[config.mk]
export PLATFORM = ihp-sg13g2
export DESIGN_NAME = snn_sim_scheduler
export DESIGN_NICKNAME = d
export VERILOG_FILES = /design/src/rtl/snn_sim_scheduler.sv
export SDC_FILE = /design/constraint.sdc
export NUM_CORES = 1
export LEC_CHECK = 0
export BUFFER_PORTS_ARGS = -buffer_cell sg13g2_buf_2
export CAP_MARGIN = 0
export CORE_UTILIZATION = 54
export CTS_CLUSTER_DIAMETER = 100
export DETAILED_ROUTE_END_ITERATION = 8
export PLACE_DENSITY = 0.85
export SYNTH_ARGS = -nofsm -noshare
export SYNTH_HDL_FRONTEND = slang
export SYNTH_SLANG_ARGS = --single-unit
export TNS_END_PERCENT = 1
[constraint.sdc]
create_clock -name clk -period 2.9 [get_ports clk]
set_clock_uncertainty 0.05 [all_clocks]
set_input_delay 0.725 -clock clk [delete_from_list [all_inputs] [get_ports clk]]
set_output_delay 0.725 -clock clk [all_outputs]
set_load 0.02 [all_outputs]
[src/rtl/snn_sim_scheduler.sv]
// Timestep sequencer for the SNN core: clears the network, then per timestep
// loads every input-spike batch and fires each layer in turn, waiting for done.
module snn_sim_scheduler #(
  parameter int NUM_LAYERS                     = 2,
  parameter int MAX_TIMESTEPS_BITS             = 8,
  parameter int SPIKE_PATTERN_BATCH_ADDR_WIDTH = 1
) (
  input  logic                                                       clk,
  input  logic                                                       rst,
  input  logic                                                       start,
  input  logic                                                       abort,
  input  logic [MAX_TIMESTEPS_BITS:0]                                sim_time,
  output logic                                                       busy,
  output logic                                                       done,
  output logic                                                       net_clear,
  output logic                                                       pat_rd_en,
  output logic [MAX_TIMESTEPS_BITS+SPIKE_PATTERN_BATCH_ADDR_WIDTH-1:0] pat_rd_addr,
  output logic                                                       batch_load,
  output logic [SPIKE_PATTERN_BATCH_ADDR_WIDTH-1:0]                  batch_sel,
  output logic [NUM_LAYERS-1:0]                                      layer_start,
  input  logic [NUM_LAYERS-1:0]                                      layer_done,
  output logic [MAX_TIMESTEPS_BITS:0]                                timestep
);

  localparam int TW = MAX_TIMESTEPS_BITS + 1;
  localparam int BW = SPIKE_PATTERN_BATCH_ADDR_WIDTH;
  localparam int LW = (NUM_LAYERS > 1) ? $clog2(NUM_LAYERS) : 1;
  localparam logic [LW-1:0] LAST_LAYER = LW'(NUM_LAYERS - 1);
  localparam logic [BW-1:0] LAST_BATCH = '1;

  typedef enum logic [2:0] {
    S_IDLE, S_CLEAR, S_FETCH, S_LOAD, S_LSTART, S_LWAIT, S_NEXT, S_DONE
  } state_t;

  state_t         r_state;
  state_t         w_next;
  logic [TW-1:0]  r_st_lat;
  logic [TW-1:0]  r_ts;
  logic [BW-1:0]  r_batch;
  logic [LW-1:0]  r_layer;
  logic [TW-1:0]  w_ts_inc;
  logic           w_layer_hit;

  assign w_ts_inc    = r_ts + TW'(1);
  assign w_layer_hit = layer_done[r_layer];

  always_ff @(posedge clk or posedge rst) begin
    if (rst) r_state <= S_IDLE;
    else     r_state <= w_next;
  end

  // abort outranks every transition once a run has left IDLE
  always_comb begin
    w_next = r_state;
    if (r_state != S_IDLE && abort) begin
      w_next = S_IDLE;
    end else begin
      case (r_state)
        S_IDLE:   if (start) w_next = S_CLEAR;
        S_CLEAR:  w_next = (r_st_lat == '0) ? S_DONE : S_FETCH;
        S_FETCH:  w_next = S_LOAD;
        S_LOAD:   w_next = (r_batch == LAST_BATCH) ? S_LSTART : S_FETCH;
        S_LSTART: w_next = S_LWAIT;
        S_LWAIT:  if (w_layer_hit) w_next = (r_layer == LAST_LAYER) ? S_NEXT : S_LSTART;
        S_NEXT:   w_next = (w_ts_inc == r_st_lat) ? S_DONE : S_FETCH;
        S_DONE:   w_next = S_IDLE;
        default:  w_next = S_IDLE;
      endcase
    end
  end

  // Counters freeze on abort and are reloaded by the next accepted start
  always_ff @(posedge clk or posedge rst) begin
    if (rst) begin
      r_st_lat <= '0;
      r_ts     <= '0;
      r_batch  <= '0;
      r_layer  <= '0;
    end else if (r_state == S_IDLE) begin
      if (start) begin
        r_st_lat <= sim_time;
        r_ts     <= '0;
        r_batch  <= '0;
        r_layer  <= '0;
      end
    end else if (!abort) begin
      case (r_state)
        S_LOAD:  r_batch <= (r_batch == LAST_BATCH) ? '0 : r_batch + BW'(1);
        S_LWAIT: if (w_layer_hit) r_layer <= (r_layer == LAST_LAYER) ? '0 : r_layer + LW'(1);
        S_NEXT:  r_ts <= w_ts_inc;
        default: ;
      endcase
    end
  end

  always_comb begin
    busy        = 1'b0;
    done        = 1'b0;
    net_clear   = 1'b0;
    pat_rd_en   = 1'b0;
    batch_load  = 1'b0;
    layer_start = '0;
    case (r_state)
      S_CLEAR:  begin busy = 1'b1; net_clear = 1'b1; end
      S_FETCH:  begin busy = 1'b1; pat_rd_en = 1'b1; end
      S_LOAD:   begin busy = 1'b1; batch_load = 1'b1; end
      S_LSTART: begin busy = 1'b1; layer_start = NUM_LAYERS'(1) << r_layer; end
      S_LWAIT:  busy = 1'b1;
      S_NEXT:   busy = 1'b1;
      S_DONE:   done = 1'b1;
      default:  ;
    endcase
  end

  // Only the low timestep bits address memory; the extra MSB is for termination
  assign pat_rd_addr = {r_ts[MAX_TIMESTEPS_BITS-1:0], r_batch};
  assign batch_sel   = r_batch;
  assign timestep    = r_ts;

endmodule
[ihp-sg13g2_excerpts/config.mk]
# From ihp-sg13g2/config.mk (excerpt)
# A value set with ?= is a default, which the design's own settings replace.
export DONT_USE_CELLS += \
sg13g2_lgcp_1 \
sg13g2_sighold \
sg13g2_slgcp_1 \
sg13g2_dfrbp_2
export IO_PLACER_V ?= Metal2
export IO_PLACER_H ?= Metal3
export MIN_ROUTING_LAYER    ?= Metal2
export MAX_ROUTING_LAYER    ?= Metal5
[ihp-sg13g2_excerpts/tech.lef]
# From ihp-sg13g2/lef/sg13g2_tech.lef (excerpt)
LAYER Metal2
  TYPE ROUTING ;
  DIRECTION VERTICAL ;
  PITCH 0.48 ;
  WIDTH 0.20 ;
END Metal2
LAYER Metal3
  TYPE ROUTING ;
  DIRECTION HORIZONTAL ;
  PITCH 0.42 ;
  WIDTH 0.20 ;
END Metal3
LAYER Metal4
  TYPE ROUTING ;
  DIRECTION VERTICAL ;
  PITCH 0.48 ;
  WIDTH 0.20 ;
END Metal4
LAYER Metal5
  TYPE ROUTING ;
  DIRECTION HORIZONTAL ;
  PITCH 0.42 ;
  WIDTH 0.20 ;
END Metal5
# From ihp-sg13g2/lef/sg13g2_stdcell.lef (excerpt)
SITE CoreSite
  CLASS CORE ;
  SIZE 0.48 BY 3.78 ;
END CoreSite
[ihp-sg13g2_excerpts/setRC.tcl]
# From ihp-sg13g2/setRC.tcl (excerpt)
# Resistance in kohm and capacitance in pF, per um of wire. Final timing uses extracted values instead.
set_layer_rc -layer Metal2 -resistance 2.53519E-03 -capacitance 1.69121E-04
set_layer_rc -layer Metal3 -resistance 1.54329E-03 -capacitance 1.82832E-04
set_layer_rc -layer Metal4 -resistance 6.31424E-04 -capacitance 1.66454E-04
set_layer_rc -layer Metal5 -resistance 6.84051E-04 -capacitance 8.57431E-05
set_wire_rc -signal -resistance 2.07259E-03 -capacitance 1.73072E-04
set_wire_rc -clock -resistance 2.48603E-03 -capacitance 1.44812E-04
[ihp-sg13g2_excerpts/cells.lib]
/* An excerpt, not the whole library; the values are those that the flow read. It holds, for a
   selection of cell families, the type with the most instances after synthesis (run 1). It also
   covers part of the worst setup path after layout (run 1). Delay tables are given for some arcs of
   that path. The other tables are samples, cut to their first index points. Everything else is left
   out. */
/* ihp-sg13g2/lib/sg13g2_stdcell_typ_1p20V_25C.lib */
library (sg13g2_stdcell_typ_1p20V_25C) {
  delay_model : table_lookup;
  capacitive_load_unit (1,pf);
  leakage_power_unit : "1pW";
  time_unit : "1ns";
  voltage_unit : "1V";
  input_threshold_pct_fall : 50;
  input_threshold_pct_rise : 50;
  nom_temperature : 25;
  nom_voltage : 1.2;
  output_threshold_pct_fall : 50;
  output_threshold_pct_rise : 50;
  slew_lower_threshold_pct_fall : 20;
  slew_lower_threshold_pct_rise : 20;
  slew_upper_threshold_pct_fall : 80;
  slew_upper_threshold_pct_rise : 80;
  operating_conditions (sg13g2_stdcell_typ_1p20V_25C) {
    process : 1;
    temperature : 25;
    voltage : 1.2;
  }
  lu_table_template (TIMING_DELAY_7x7ds1) {
    variable_1 : input_net_transition;
    variable_2 : total_output_net_capacitance;
  }
  power_lut_template (passive_POWER_7x1ds1) {
    variable_1 : input_transition_time;
  }
  cell (sg13g2_a21oi_1) {
    area : 9.072;
    cell_leakage_power : 114.477;
    pin (Y) {
      direction : "output";
      function : "!((A1*A2)+B1)";
    }
    pin (A1) {
      direction : "input";
      capacitance : 0.00301392;
    }
    pin (A2) {
      direction : "input";
      capacitance : 0.00304949;
    }
    pin (B1) {
      direction : "input";
      capacitance : 0.00287829;
    }
  }
  cell (sg13g2_buf_1) {
    area : 7.2576;
    pin (X) {
      direction : "output";
      function : "A";
      timing () {
        related_pin : "A";
        timing_sense : positive_unate;
        timing_type : combinational;
        cell_rise (TIMING_DELAY_7x7ds1) {
          index_1 ("0.0186, 0.0966, 0.174, 0.3294, 0.6408, 1.263, 2.5074");
          index_2 ("0.001, 0.0234, 0.039, 0.0648, 0.108, 0.18, 0.3");
          values ( \
            "0.0497009, 0.115315, 0.158891, 0.230819, 0.350969, 0.551218, 0.884669", \
            "0.0829743, 0.149228, 0.192875, 0.26469, 0.385024, 0.585176, 0.91895", \
            "0.103788, 0.170779, 0.214343, 0.286279, 0.406452, 0.606907, 0.940268", \
            "0.132908, 0.202704, 0.246186, 0.317797, 0.437829, 0.63809, 0.971759", \
            "0.172056, 0.249008, 0.292117, 0.363637, 0.483223, 0.683356, 1.01661", \
            "0.224761, 0.315172, 0.358203, 0.429152, 0.5489, 0.747993, 1.08054", \
            "0.295565, 0.406667, 0.45348, 0.525325, 0.64542, 0.845755, 1.1786" \
          );
        }
      }
    }
    pin (A) {
      direction : "input";
      capacitance : 0.00226339;
    }
  }
  cell (sg13g2_dfrbpq_1) {
    area : 48.9888;
    cell_leakage_power : 510.516;
    pin (Q) {
      direction : "output";
      function : "IQ";
      timing () {
        related_pin : "CLK";
        timing_sense : non_unate;
        timing_type : rising_edge;
        cell_rise (TIMING_DELAY_7x7ds1) {
          index_1 ("0.0186, 0.0966, 0.174, 0.3294, 0.6408, 1.263, 2.5074");
          index_2 ("0.001, 0.0234, 0.039, 0.0648, 0.108, 0.18, 0.3");
          values ( \
            "0.156312, 0.221556, 0.264872, 0.336742, 0.456284, 0.655461, 0.98727", \
            "0.193883, 0.259702, 0.303134, 0.374646, 0.494267, 0.693571, 1.02603", \
            "0.219552, 0.28525, 0.328671, 0.400172, 0.519756, 0.718981, 1.05283", \
            "0.258003, 0.323679, 0.367198, 0.438686, 0.558207, 0.75734, 1.0894", \
            "0.313349, 0.378983, 0.422406, 0.494019, 0.613563, 0.812697, 1.14462", \
            "0.389671, 0.455303, 0.498808, 0.570266, 0.689911, 0.889149, 1.22102", \
            "0.492522, 0.55849, 0.601935, 0.673454, 0.793027, 0.992345, 1.32417" \
          );
        }
      }
    }
    pin (CLK) {
      direction : "input";
      capacitance : 0.00276968;
      internal_power () {
        rise_power (passive_POWER_7x1ds1) {
          index_1 ("0.0186, 0.0966, 0.174");
          values ( \
            "0.0110468, 0.0106605, 0.0106869" \
          );
        }
      }
    }
    pin (D) {
      direction : "input";
      capacitance : 0.00141962;
    }
    pin (RESET_B) {
      direction : "input";
      capacitance : 0.00508666;
    }
    ff (IQ,IQN) {
      clear : "RESET_B'";
      clocked_on : "CLK";
      next_state : "D";
    }
  }
  cell (sg13g2_nor2_1) {
    area : 7.2576;
    pin (Y) {
      direction : "output";
      function : "!(A+B)";
      timing () {
        related_pin : "B";
        timing_sense : negative_unate;
        timing_type : combinational;
        cell_rise (TIMING_DELAY_7x7ds1) {
          index_1 ("0.0186, 0.0966, 0.174, 0.3294, 0.6408, 1.263, 2.5074");
          index_2 ("0.001, 0.0234, 0.039, 0.0648, 0.108, 0.18, 0.3");
          values ( \
            "0.0354437, 0.167884, 0.257977, 0.406183, 0.654438, 1.06774, 1.75696", \
            "0.0583183, 0.203188, 0.293381, 0.442158, 0.690831, 1.10461, 1.79402", \
            "0.0706742, 0.236449, 0.327929, 0.476635, 0.725244, 1.14, 1.82824", \
            "0.0875366, 0.294866, 0.395804, 0.54924, 0.798443, 1.21217, 1.90141", \
            "0.110238, 0.382659, 0.507416, 0.682432, 0.944948, 1.36212, 2.05097", \
            "0.139966, 0.503209, 0.664244, 0.885028, 1.19355, 1.64636, 2.34522", \
            "0.178398, 0.659607, 0.878351, 1.16965, 1.5666, 2.11326, 2.89652" \
          );
        }
      }
    }
    pin (A) {
      direction : "input";
      capacitance : 0.00304068;
    }
    pin (B) {
      direction : "input";
      capacitance : 0.00291906;
    }
  }
  cell (sg13g2_o21ai_1) {
    area : 9.072;
    cell_leakage_power : 126.64;
    pin (Y) {
      direction : "output";
      function : "!((A1+A2)*B1)";
    }
    pin (A1) {
      direction : "input";
      capacitance : 0.00337155;
    }
    pin (A2) {
      direction : "input";
      capacitance : 0.0033406;
    }
    pin (B1) {
      direction : "input";
      capacitance : 0.00320963;
    }
  }
}
### The excerpt's cells in the synthesized netlist (run 1)

Instances and area:

| cell | count | area of all instances (µm²) |
|---|---|---|
| dfrbpq_1 | 23 | 1126.7 |
| o21ai_1 | 16 | 145.2 |
| a21oi_1 | 14 | 127.0 |
| nor2_1 | 14 | 101.6 |
| buf_1 | 10 | 72.6 |
| types not in the excerpt (23) | 85 | 1008.8 |
| total | 162 | 2581.9 |

### Worst setup path after layout (run 1), arc by arc

Extracted parasitics: loads include the wires, and delays are computed at the effective capacitance, not at the whole load.

| start of the path | value |
|---|---|
| kind | reg-to-output |
| clock arrival at the launching flip-flop | 0.2076 ns |

Arcs:

| cell | timing arc | edge in and out | wire delay to the input (ns) | input slew (ns) | load capacitance (pF) | cell delay (ns) | output arrival (ns) |
|---|---|---|---|---|---|---|---|
| dfrbpq_1 | CLK -> Q | rise -> rise | 0.0000 | 0.0717 | 0.0287 | 0.2621 | 0.4697 |
| buf_1 | A -> X | rise -> rise | 0.0004 | 0.1221 | 0.0235 | 0.1564 | 0.6265 |
| nand2_1 | A -> Y | rise -> fall | 0.0001 | 0.1024 | 0.0082 | 0.0904 | 0.7171 |
| nor2_1 | B -> Y | fall -> rise | 0.0000 | 0.0704 | 0.0058 | 0.0809 | 0.7981 |
| buf_2 | A -> X | rise -> rise | 0.0001 | 0.0725 | 0.0249 | 0.1187 | 0.9168 |

| at the end point | value |
|---|---|
| arrival time | 0.9174 ns |
| required time | 2.1250 ns |
| setup slack | 1.2076 ns |

==> results.json, run 1 <==
{
  "num_io_pins": 41,
  "firstDrtPassIters": 4,
  "clk_latency_ns": 0.21,
  "placement_rows": 17,
  "crit_buf_inv": 2,
  "combPwrFrac_pct": 30.2,
  "core_sq_mm": 0.00441,
  "wl_per_cell_microns": 25.5,
  "cts_buffers": 5,
  "clkTransAtPathRegs_ns": 0.07,
  "drv_slew": 0,
  "status": "finished, final reports clean",
  "leakage_nw": 105,
  "gp_congestion": 0.508,
  "min_to": "batch_sel",
  "antenna_found_initial": 0,
  "p_sw_share_pct": 27.3,
  "overflow": 0,
  "route.vias.total": 1279,
  "grt_pass1_wl_mm": 8.28,
  "fill_cells": 238,
  "start_kind": "flip-flop",
  "synth_common_cells": "23 x dfrbpq_1, 16 x o21ai_1, 14 x a21oi_1, 14 x nor2_1, 13 x mux2_1",
  "synthCells": 162,
  "min_path_cells": 1,
  "fin_crit_sh_pct": 58.4,
  "crit_path_max_fanout": 7,
  "syn_area_sq_mm": 0.00258,
  "cts_resized": 0,
  "grt_pass1_vias": 1289,
  "synthTopCellsByArea": "dfrbpq_1 44%, mux2_1 9.1%, o21ai_1 5.6%",
  "hold_start": "batch_sel",
  "crit_type": "flip-flop to output pin",
  "min_period_ns": 1.69,
  "rsz0062_at_grt": "false",
  "dieArea_sq_mm": 0.0108,
  "port_buffers": 40,
  "tritoncts": "done",
  "cts_sinks": 23,
  "max_slew_margin_pct": 87.2,
  "power_per_cell_area_mw_per_mm2": 344,
  "fmax_mhz": 591,
  "ys_warn_count": 1,
  "worstPathCellList": "buf_1, nand2_1, nor2_1, buf_2",
  "synth.most_common_cell": "dfrbpq_1",
  "p_int_uw": 735,
  "clockPowerShare_pct": 10.4,
  "clock_path_buffers": 2,
  "dp_hpwl_mm": 4.14,
  "max_stage_delay_ns": 0.26,
  "finalHoldViolations": 0,
  "die_x_microns": 104,
  "critPathSlowestCell": "dfrbpq_1",
  "synth.net_count": 177,
  "antenna_cells": 0,
  "hold_slack_ns": 0.297,
  "required_ns": 2.12,
  "tightest_slew_ns": 0.322,
  "synth_top_area_share_pct": 43.6,
  "cp.arrival_ns": 0.92,
  "hp-class": "flip-flop to flip-flop",
  "initial_core_util_pct": 58.5,
  "nNetsFinal": 219,
  "avgViaCountPerCell": 6.30,
  "area_delta_synth_final_pct": 13.6,
  "cts_setup_buffers": 0,
  "power.switching_uw": 275,
  "critical-path-top-delay-family": "buffers and inverters",
  "syn_area_per_cell_sq_um": 15.9,
  "grt_usage_pct": 7.01,
  "r2r_cells": 7,
  "wl_mm": 5.17,
  "worstSetupEndpointType": "output pin",
  "synth-main-ff-cell": "dfrbpq_1",
  "drive_gt1_share_pct": 23.2,
  "setup_viol": 0,
  "setup_tns_ns": 0,
  "cts-root-buf": "buf_2",
  "drt_iter0_markers": 81,
  "rrSetupSlack_ns": 1.43,
  "drc": 0,
  "vdd_drop_max_mv": 4.64,
  "yosys_register_bits": 23,
  "ctsHoldBuffers": 0,
  "yosysUniqueCellTypes": 28,
  "power_frac_seq_pct": 59.4,
  "timing.rr.end": "timestep[4]",
  "ant_nets": 0,
  "cts.htree.levels": 2,
  "grt_max_degree": 9,
  "drv_fanout": 0,
  "fp.dieH_microns": 104,
  "worstReg2RegStart": "r_state[2]",
  "ys_seq_area_share_pct": 43.6,
  "cap_violations": 0,
  "num_tap_cells": 0,
  "synth_area_leader_cell": "dfrbpq_1"
}
-- power by group through the flow --
| stage | Sequential [mW] | Combinational (mW) | Clock (mW) |
|---|---|---|---|
| 2_1_floorplan | 0.590 | 0.253 | 0 |
| 3_3_place_gp | 0.606 | 0.292 | 0 |
| 3_5_place_dp | 0.608 | 0.304 | 0 |
| 4_1_cts | 0.599 | 0.305 | 0.108 |
| 5_1_grt | 0.608 | 0.334 | 0.122 |
| 6_report | 0.600 | 0.305 | 0.105 |
-- sequential cells by signal, indices dropped and copies added (netlist names) --
register and count:
r_layer 1, r_state 3, r_st_lat 9, batch_sel 1, timestep 9
-- worst reg2reg max path, stage delays in order, from the launching register on --
cell	delay, ns
dfrbpq_1	0.26
buf_1	0.18
nand2b_1	0.12
or2_1	0.15
buf_1	0.15
and2_1	0.19
a21o_1	0.14
a21o_1	0.12
-- metrics by stage --
step | power (mW) | instance area (sq um) | worst slack [ns] | std cells | util [%]
final | 1.01 | 2930 | 1.21 | 203 | 66.5
after global routing | 1.06 | 2930 | 1.12 | 203 | 66.5
after CTS | 1.01 | 2930 | 1.21 | 203 | 66.5
after detailed placement | 0.912 | 2880 | 1.09 | 197 | 65.3
after global placement | 0.898 | 2880 | 1.15 | 197 | 65.3
after floorplan | 0.843 | 2580 | 1.33 | 162 | -
-- final cells by class --
cell class / count / area [sq um] / area share [%]
clock buffer: 5 / 45.4 / 1.55
sequential: 23 / 1130 / 38.4
multi-input combinational: 120 / 1300 / 44.3
inverter: 5 / 27.2 / 0.928
clock inverter: 1 / 5.44 / 0.186
timing repair buffer: 49 / 428 / 14.6
-- placed cells by master (no fill, tap or decap), types with 3 or more instances in the layout --
cell	netlist	final
a21o_1	6	6
a21oi_1	14	14
and2_1	3	3
buf_1	10	9
buf_2	2	45
dfrbpq_1	23	23
inv_1	5	6
mux2_1	13	13
nand2_1	8	8
nand2b_1	8	8
nand3_1	4	4
nand4_1	3	3
nor2_1	14	14
nor3_1	6	6
o21ai_1	16	16
or2_1	3	3
xnor2_1	7	7
xor2_1	4	4
-- per-layer routing --
metal	GRT usage, %	wire, microns	part of all wire [%]
Metal5	0	0	0
Metal4	0	111	2.1
Metal3	10.2	2210	43
Metal2	19.0	2850	55
-- kinds of logic after synthesis --
kind of cell | synth area share [%]
xor gates and xnor gates | 6.18
buffers and inverters | 6.04
and+or+nand+nor | 20.4
DFF | 43.6
muxes | 9.14
AOI/OAI and AO/OA | 14.6
-- how the worst max path moves through the flow --
| stage | from | cells past startpoint | endpoint |
|---|---|---|---|
| 5_1_grt | r_state[1] | 3 | layer_start[1] |
| 6_report | r_state[0] | 4 | batch_load |
| 3_5_place_dp | abort | 7 | timestep[4] |
| 3_3_place_gp | abort | 7 | timestep[4] |
| 4_1_cts | r_state[0] | 4 | batch_load |
| 2_1_floorplan | abort | 7 | timestep[4] |
Power figures use the tool's default switching activity.
==> run 2: changes to the inputs <==
- CORE_UTILIZATION: 54 -> 48
- PLACE_DENSITY: 0.85 -> 0.8
- clock period: 2.9 -> 1.5 ns (I/O delays scaled with it)
==> results.json, run 2 (same netlist as run 1, synthesis figures left out) <==
{
  "status": "finished, final reports clean",
  "setup.worst_path.start": "r_state[2]",
  "route.vias.total": 1286,
  "fmax_mhz": 723,
  "cp.arrival_ns": 0.96,
  "drc": 0,
  "num_tap_cells": 0,
  "min_path_cells": 1,
  "drv_slew": 0,
  "crit_path_max_fanout": 6,
  "area_delta_synth_final_pct": 15.5,
  "rsz0062_at_grt": "false",
  "ant_nets": 0,
  "fin_area_sq_mm": 0.00298,
  "cts-root-buf": "buf_4",
  "port_buffers": 40,
  "tightest_slew_ns": 0.285,
  "finalHoldViolations": 0,
  "num_io_pins": 41,
  "firstDrtPassIters": 4,
  "timing.rr.end": "r_st_lat[3]",
  "setup_tns_ns": 0,
  "wl_mm": 5.14,
  "avgViaCountPerCell": 6.24,
  "layout_commonest_cell": "buf_2",
  "worstPathCellList": "buf_1, nand2b_1, nor3_1, buf_2",
  "worstReg2RegStart": "r_state[1]",
  "antenna_found_initial": 0,
  "cts_resized": 0,
  "leakage_nw": 156,
  "cts_sinks": 23,
  "power_per_cell_area_mw_per_mm2": 676,
  "setup_viol": 0,
  "ctsHoldBuffers": 0,
  "cap_violations": 0,
  "placed_area_sq_mm": 0.00290,
  "start_kind": "flip-flop",
  "crit_end": "layer_start[0]",
  "max_slew_margin_pct": 88.6,
  "wl_metal3_mm": 2.18,
  "tritoncts": "done",
  "placement_rows": 19,
  "clock_path_buffers": 2,
  "critPathSlowestCell": "dfrbpq_1",
  "overflow": 0,
  "grt_pass1_vias": 1274,
  "cts.htree.levels": 2,
  "core_sq_mm": 0.00524,
  "vdd_drop_max_mv": 4.95,
  "dr_wl_metal4_microns": 170,
  "wl_metal2_mm": 2.78,
  "max_stage_delay_ns": 0.24,
  "cts_buffers": 5,
  "drt_iter0_markers": 102,
  "clk_latency_ns": 0.19,
  "rrSetupSlack_ns": 0.24,
  "hp-class": "flip-flop to flip-flop",
  "grt_usage_pct": 6.12,
  "drive_gt1_share_pct": 22.8,
  "routed.top_layer": "Metal4",
  "worstSetupEndpointType": "output pin",
  "cts_setup_buffers": 0,
  "wl_per_cell_microns": 24.9,
  "grt_pass1_wl_mm": 8.11,
  "fp.dieH_microns": 108,
  "nNetsFinal": 222,
  "clkTransAtPathRegs_ns": 0.05,
  "antenna_cells": 0,
  "crit_type": "flip-flop to output pin",
  "die_x_microns": 108,
  "drv_fanout": 0,
  "gp_congestion": 0.525,
  "dieArea_sq_mm": 0.0117,
  "r2r_cells": 5,
  "p_total_mw": 2.02,
  "fin_crit_sh_pct": 92.2,
  "grt_max_degree": 9,
  "dp_hpwl_mm": 4.11,
  "min_period_ns": 1.38,
  "most-common-layout-cells": "40 x buf_2, 23 x dfrbpq_1, 16 x o21ai_1",
  "required_ns": 1.07,
  "initial_core_util_pct": 49.3
}
==> run 2: cell count changes in the layout (fill, tap and decap cells not counted) <==
| cell | previous run | this run |
|---|---|---|
| buf_1 | 9 | 12 |
| buf_2 | 45 | 40 |
| buf_4 | 0 | 5 |
==> run 2: final cells by class <==
cell class / count / area, sq um
multi-input combinational: 120 / 1300
inverter: 5 / 27.2
sequential: 23 / 1130
clock inverter: 1 / 5.44
fill: 297 / 2260
clock buffer: 5 / 72.6
timing repair buffer: 52 / 450
==> run 2: layer usage <==
layer,track usage (%),vias up
Metal1,-,663
Metal2,17.0,587
Metal3,8.66,36
Metal4,0,0
Metal5,0,-
==> run 2: how the worst min path moves through the flow <==
stage | slack [ns] | end | startpoint
global route | 0.28 | r_state[1] | abort
global placement | 0.26 | r_layer | r_layer
finish | 0.27 | r_layer | r_layer
CTS | 0.28 | r_layer | r_layer
detailed placement | 0.26 | r_layer | r_layer
floorplan | 0.23 | r_layer | r_layer
==> run 2: where the power goes <==
| part | internal, mW | switching [mW] |
|---|---|---|
| clock | 0.125 | 0.134 |
| combinational | 0.310 | 0.286 |
| sequential | 1.05 | 0.111 |
| total | 1.49 | 0.531 |
==> run 2: per-stage QoR <==
stage	worst slack [ns]	hold slack (ns)	std cells	util, %
after floorplan	0.233	0.234	162	-
after global placement	0.234	0.262	200	55.4
after detailed placement	0.188	0.263	200	55.4
after CTS	0.120	0.277	206	56.9
after global routing	0.0144	0.280	206	56.9
final	0.117	0.271	206	56.9
==> run 2: critical path, delay by kind of cell, from the launching register on <==
family,cells,cell delay [ns]
flops,1,0.24
simple gates,2,0.25
buf+inv,2,0.28
==> run 3: changes to the inputs <==
- BUFFER_PORTS_ARGS: -buffer_cell sg13g2_buf_2 -> unset
- CORE_UTILIZATION: 48 -> 54
- DONT_BUFFER_PORTS: unset -> 1
- PLACE_DENSITY: 0.8 -> 0.77
- SLEW_MARGIN: unset -> 15
==> results.json, run 3 (same netlist as run 1, synthesis figures left out) <==
{
  "p_int_mw": 1.38,
  "p_sw_share_pct": 27.5,
  "final_util_pct": 59.9,
  "layout_commonest_cell": "dfrbpq_1",
  "worstSetupEndpointType": "output pin",
  "grt_pass1_wl_mm": 8.14,
  "min_path_cells": 1,
  "start_kind": "flip-flop",
  "vdd_drop_max_mv": 3.79,
  "timing.rr.end": "timestep[1]",
  "setup_tns_ns": 0,
  "antenna_found_initial": 0,
  "p_total_mw": 1.90,
  "critPathSlowestCell": "dfrbpq_1",
  "fill_cells": 235,
  "hold_slack_ns": 0.173,
  "cp.arrival_ns": 0.95,
  "min_period_ns": 1.38,
  "max_slew_margin_pct": 87.4,
  "leakage_nw": 122,
  "cts.htree.levels": 2,
  "hp-class": "input port to flip-flop",
  "placement_rows": 17,
  "crit_path_max_fanout": 7,
  "fin_area_sq_mm": 0.00264,
  "fmax_mhz": 726,
  "r2r_cells": 7,
  "ant_nets": 0,
  "drt_iter0_markers": 76,
  "power_per_cell_area_mw_per_mm2": 720,
  "clockPowerShare_pct": 10.1,
  "wl_per_cell_microns": 28.3,
  "initial_core_util_pct": 58.5,
  "rsz0062_at_grt": "false",
  "dieArea_sq_mm": 0.0108,
  "grt_pass1_vias": 1171,
  "setup_viol": 0,
  "crit_type": "flip-flop to output pin",
  "route.vias.total": 1153,
  "gp_congestion": 0.475,
  "power_frac_seq_pct": 62.5,
  "fin_crit_sh_pct": 91.8,
  "die_x_microns": 104,
  "tightest_slew_ns": 0.315,
  "dp_hpwl_mm": 3.91,
  "combPwrFrac_pct": 27.4,
  "port_buffers": 0,
  "grt_usage_pct": 6.93,
  "finalHoldViolations": 0,
  "status": "finished, final reports clean",
  "setup_slack_ns": 0.123,
  "nNetsFinal": 189,
  "cap_violations": 0,
  "avgViaCountPerCell": 6.66,
  "required_ns": 1.07,
  "clkTransAtPathRegs_ns": 0.07,
  "clk_latency_ns": 0.20,
  "drc": 0,
  "most-common-layout-cells": "23 x dfrbpq_1, 18 x buf_1, 16 x o21ai_1",
  "drv_slew": 0,
  "critical-path-top-delay-family": "simple AND/OR/NAND/NOR gates",
  "ctsHoldBuffers": 0,
  "firstDrtPassIters": 4,
  "placed_area_sq_mm": 0.00259,
  "worstReg2RegStart": "r_state[2]",
  "cts_resized": 0,
  "rrSetupSlack_ns": 0.20,
  "cts_sinks": 23,
  "tritoncts": "done",
  "drv_fanout": 0,
  "cts-root-buf": "buf_2",
  "area_delta_synth_final_pct": 2.39,
  "num_tap_cells": 0,
  "power.switching_uw": 523,
  "pre_cts_slack_ns": 0.237,
  "antenna_cells": 0,
  "cts_setup_buffers": 0,
  "wl_mm": 4.89,
  "core_sq_mm": 0.00441,
  "min_to": "r_state[1]",
  "overflow": 0,
  "cts_buffers": 5,
  "worstPathCellList": "buf_1, and3_1, nor2_1",
  "final_cells": 173,
  "crit_buf_inv": 1,
  "max_stage_delay_ns": 0.27,
  "num_io_pins": 41,
  "fp.dieH_microns": 104,
  "drive_gt1_share_pct": 4.62,
  "grt_max_degree": 9,
  "hold_start": "abort",
  "dp_cells": 167,
  "clock_path_buffers": 2
}
## run 3: worst reg2reg max path, delay by kind of cell, from the launching register on
family / cells / stage delay, ns
compound gates: 2 / 0.15
buf+inv: 2 / 0.30
flops: 1 / 0.28
simple gates: 3 / 0.40
## run 3: worst max-delay path by stage
stage,end,slack (ns),cells after the start,start
floorplan,r_state[0],0.23,5,timestep[2]
global placement,timestep[4],0.31,5,abort
detailed placement,timestep[1],0.24,7,r_state[2]
CTS,busy,0.11,3,r_state[0]
global route,busy,0.04,3,r_state[0]
finish,busy,0.12,3,r_state[0]
## run 3: cell type report
cell class / instances / area [sq um] / area share (%)
sequential: 23 / 1130 / 42.6
clock buffer: 5 / 45.4 / 1.72
clock inverter: 1 / 5.44 / 0.206
timing repair buffer: 19 / 140 / 5.28
inverter: 5 / 27.2 / 1.03
multi-input combinational: 120 / 1300 / 49.1
## run 3: power groups by stage
stage          clock network [mW]  logic [mW]  registers [mW]
6_report                    0.193       0.522            1.19
3_5_place_dp                    0       0.519            1.21
5_1_grt                     0.225       0.577            1.21
2_1_floorplan                   0       0.488            1.14
4_1_cts                     0.199       0.521            1.19
3_3_place_gp                    0       0.498            1.19
## run 3: metal layers
layer	vias to the layer above	global-route usage [%]	routed length [microns]
Metal5	-	0	0
Metal2	534	19.2	2780
Metal4	0	0	118
Metal3	20	9.76	1990
Metal1	599	-	-
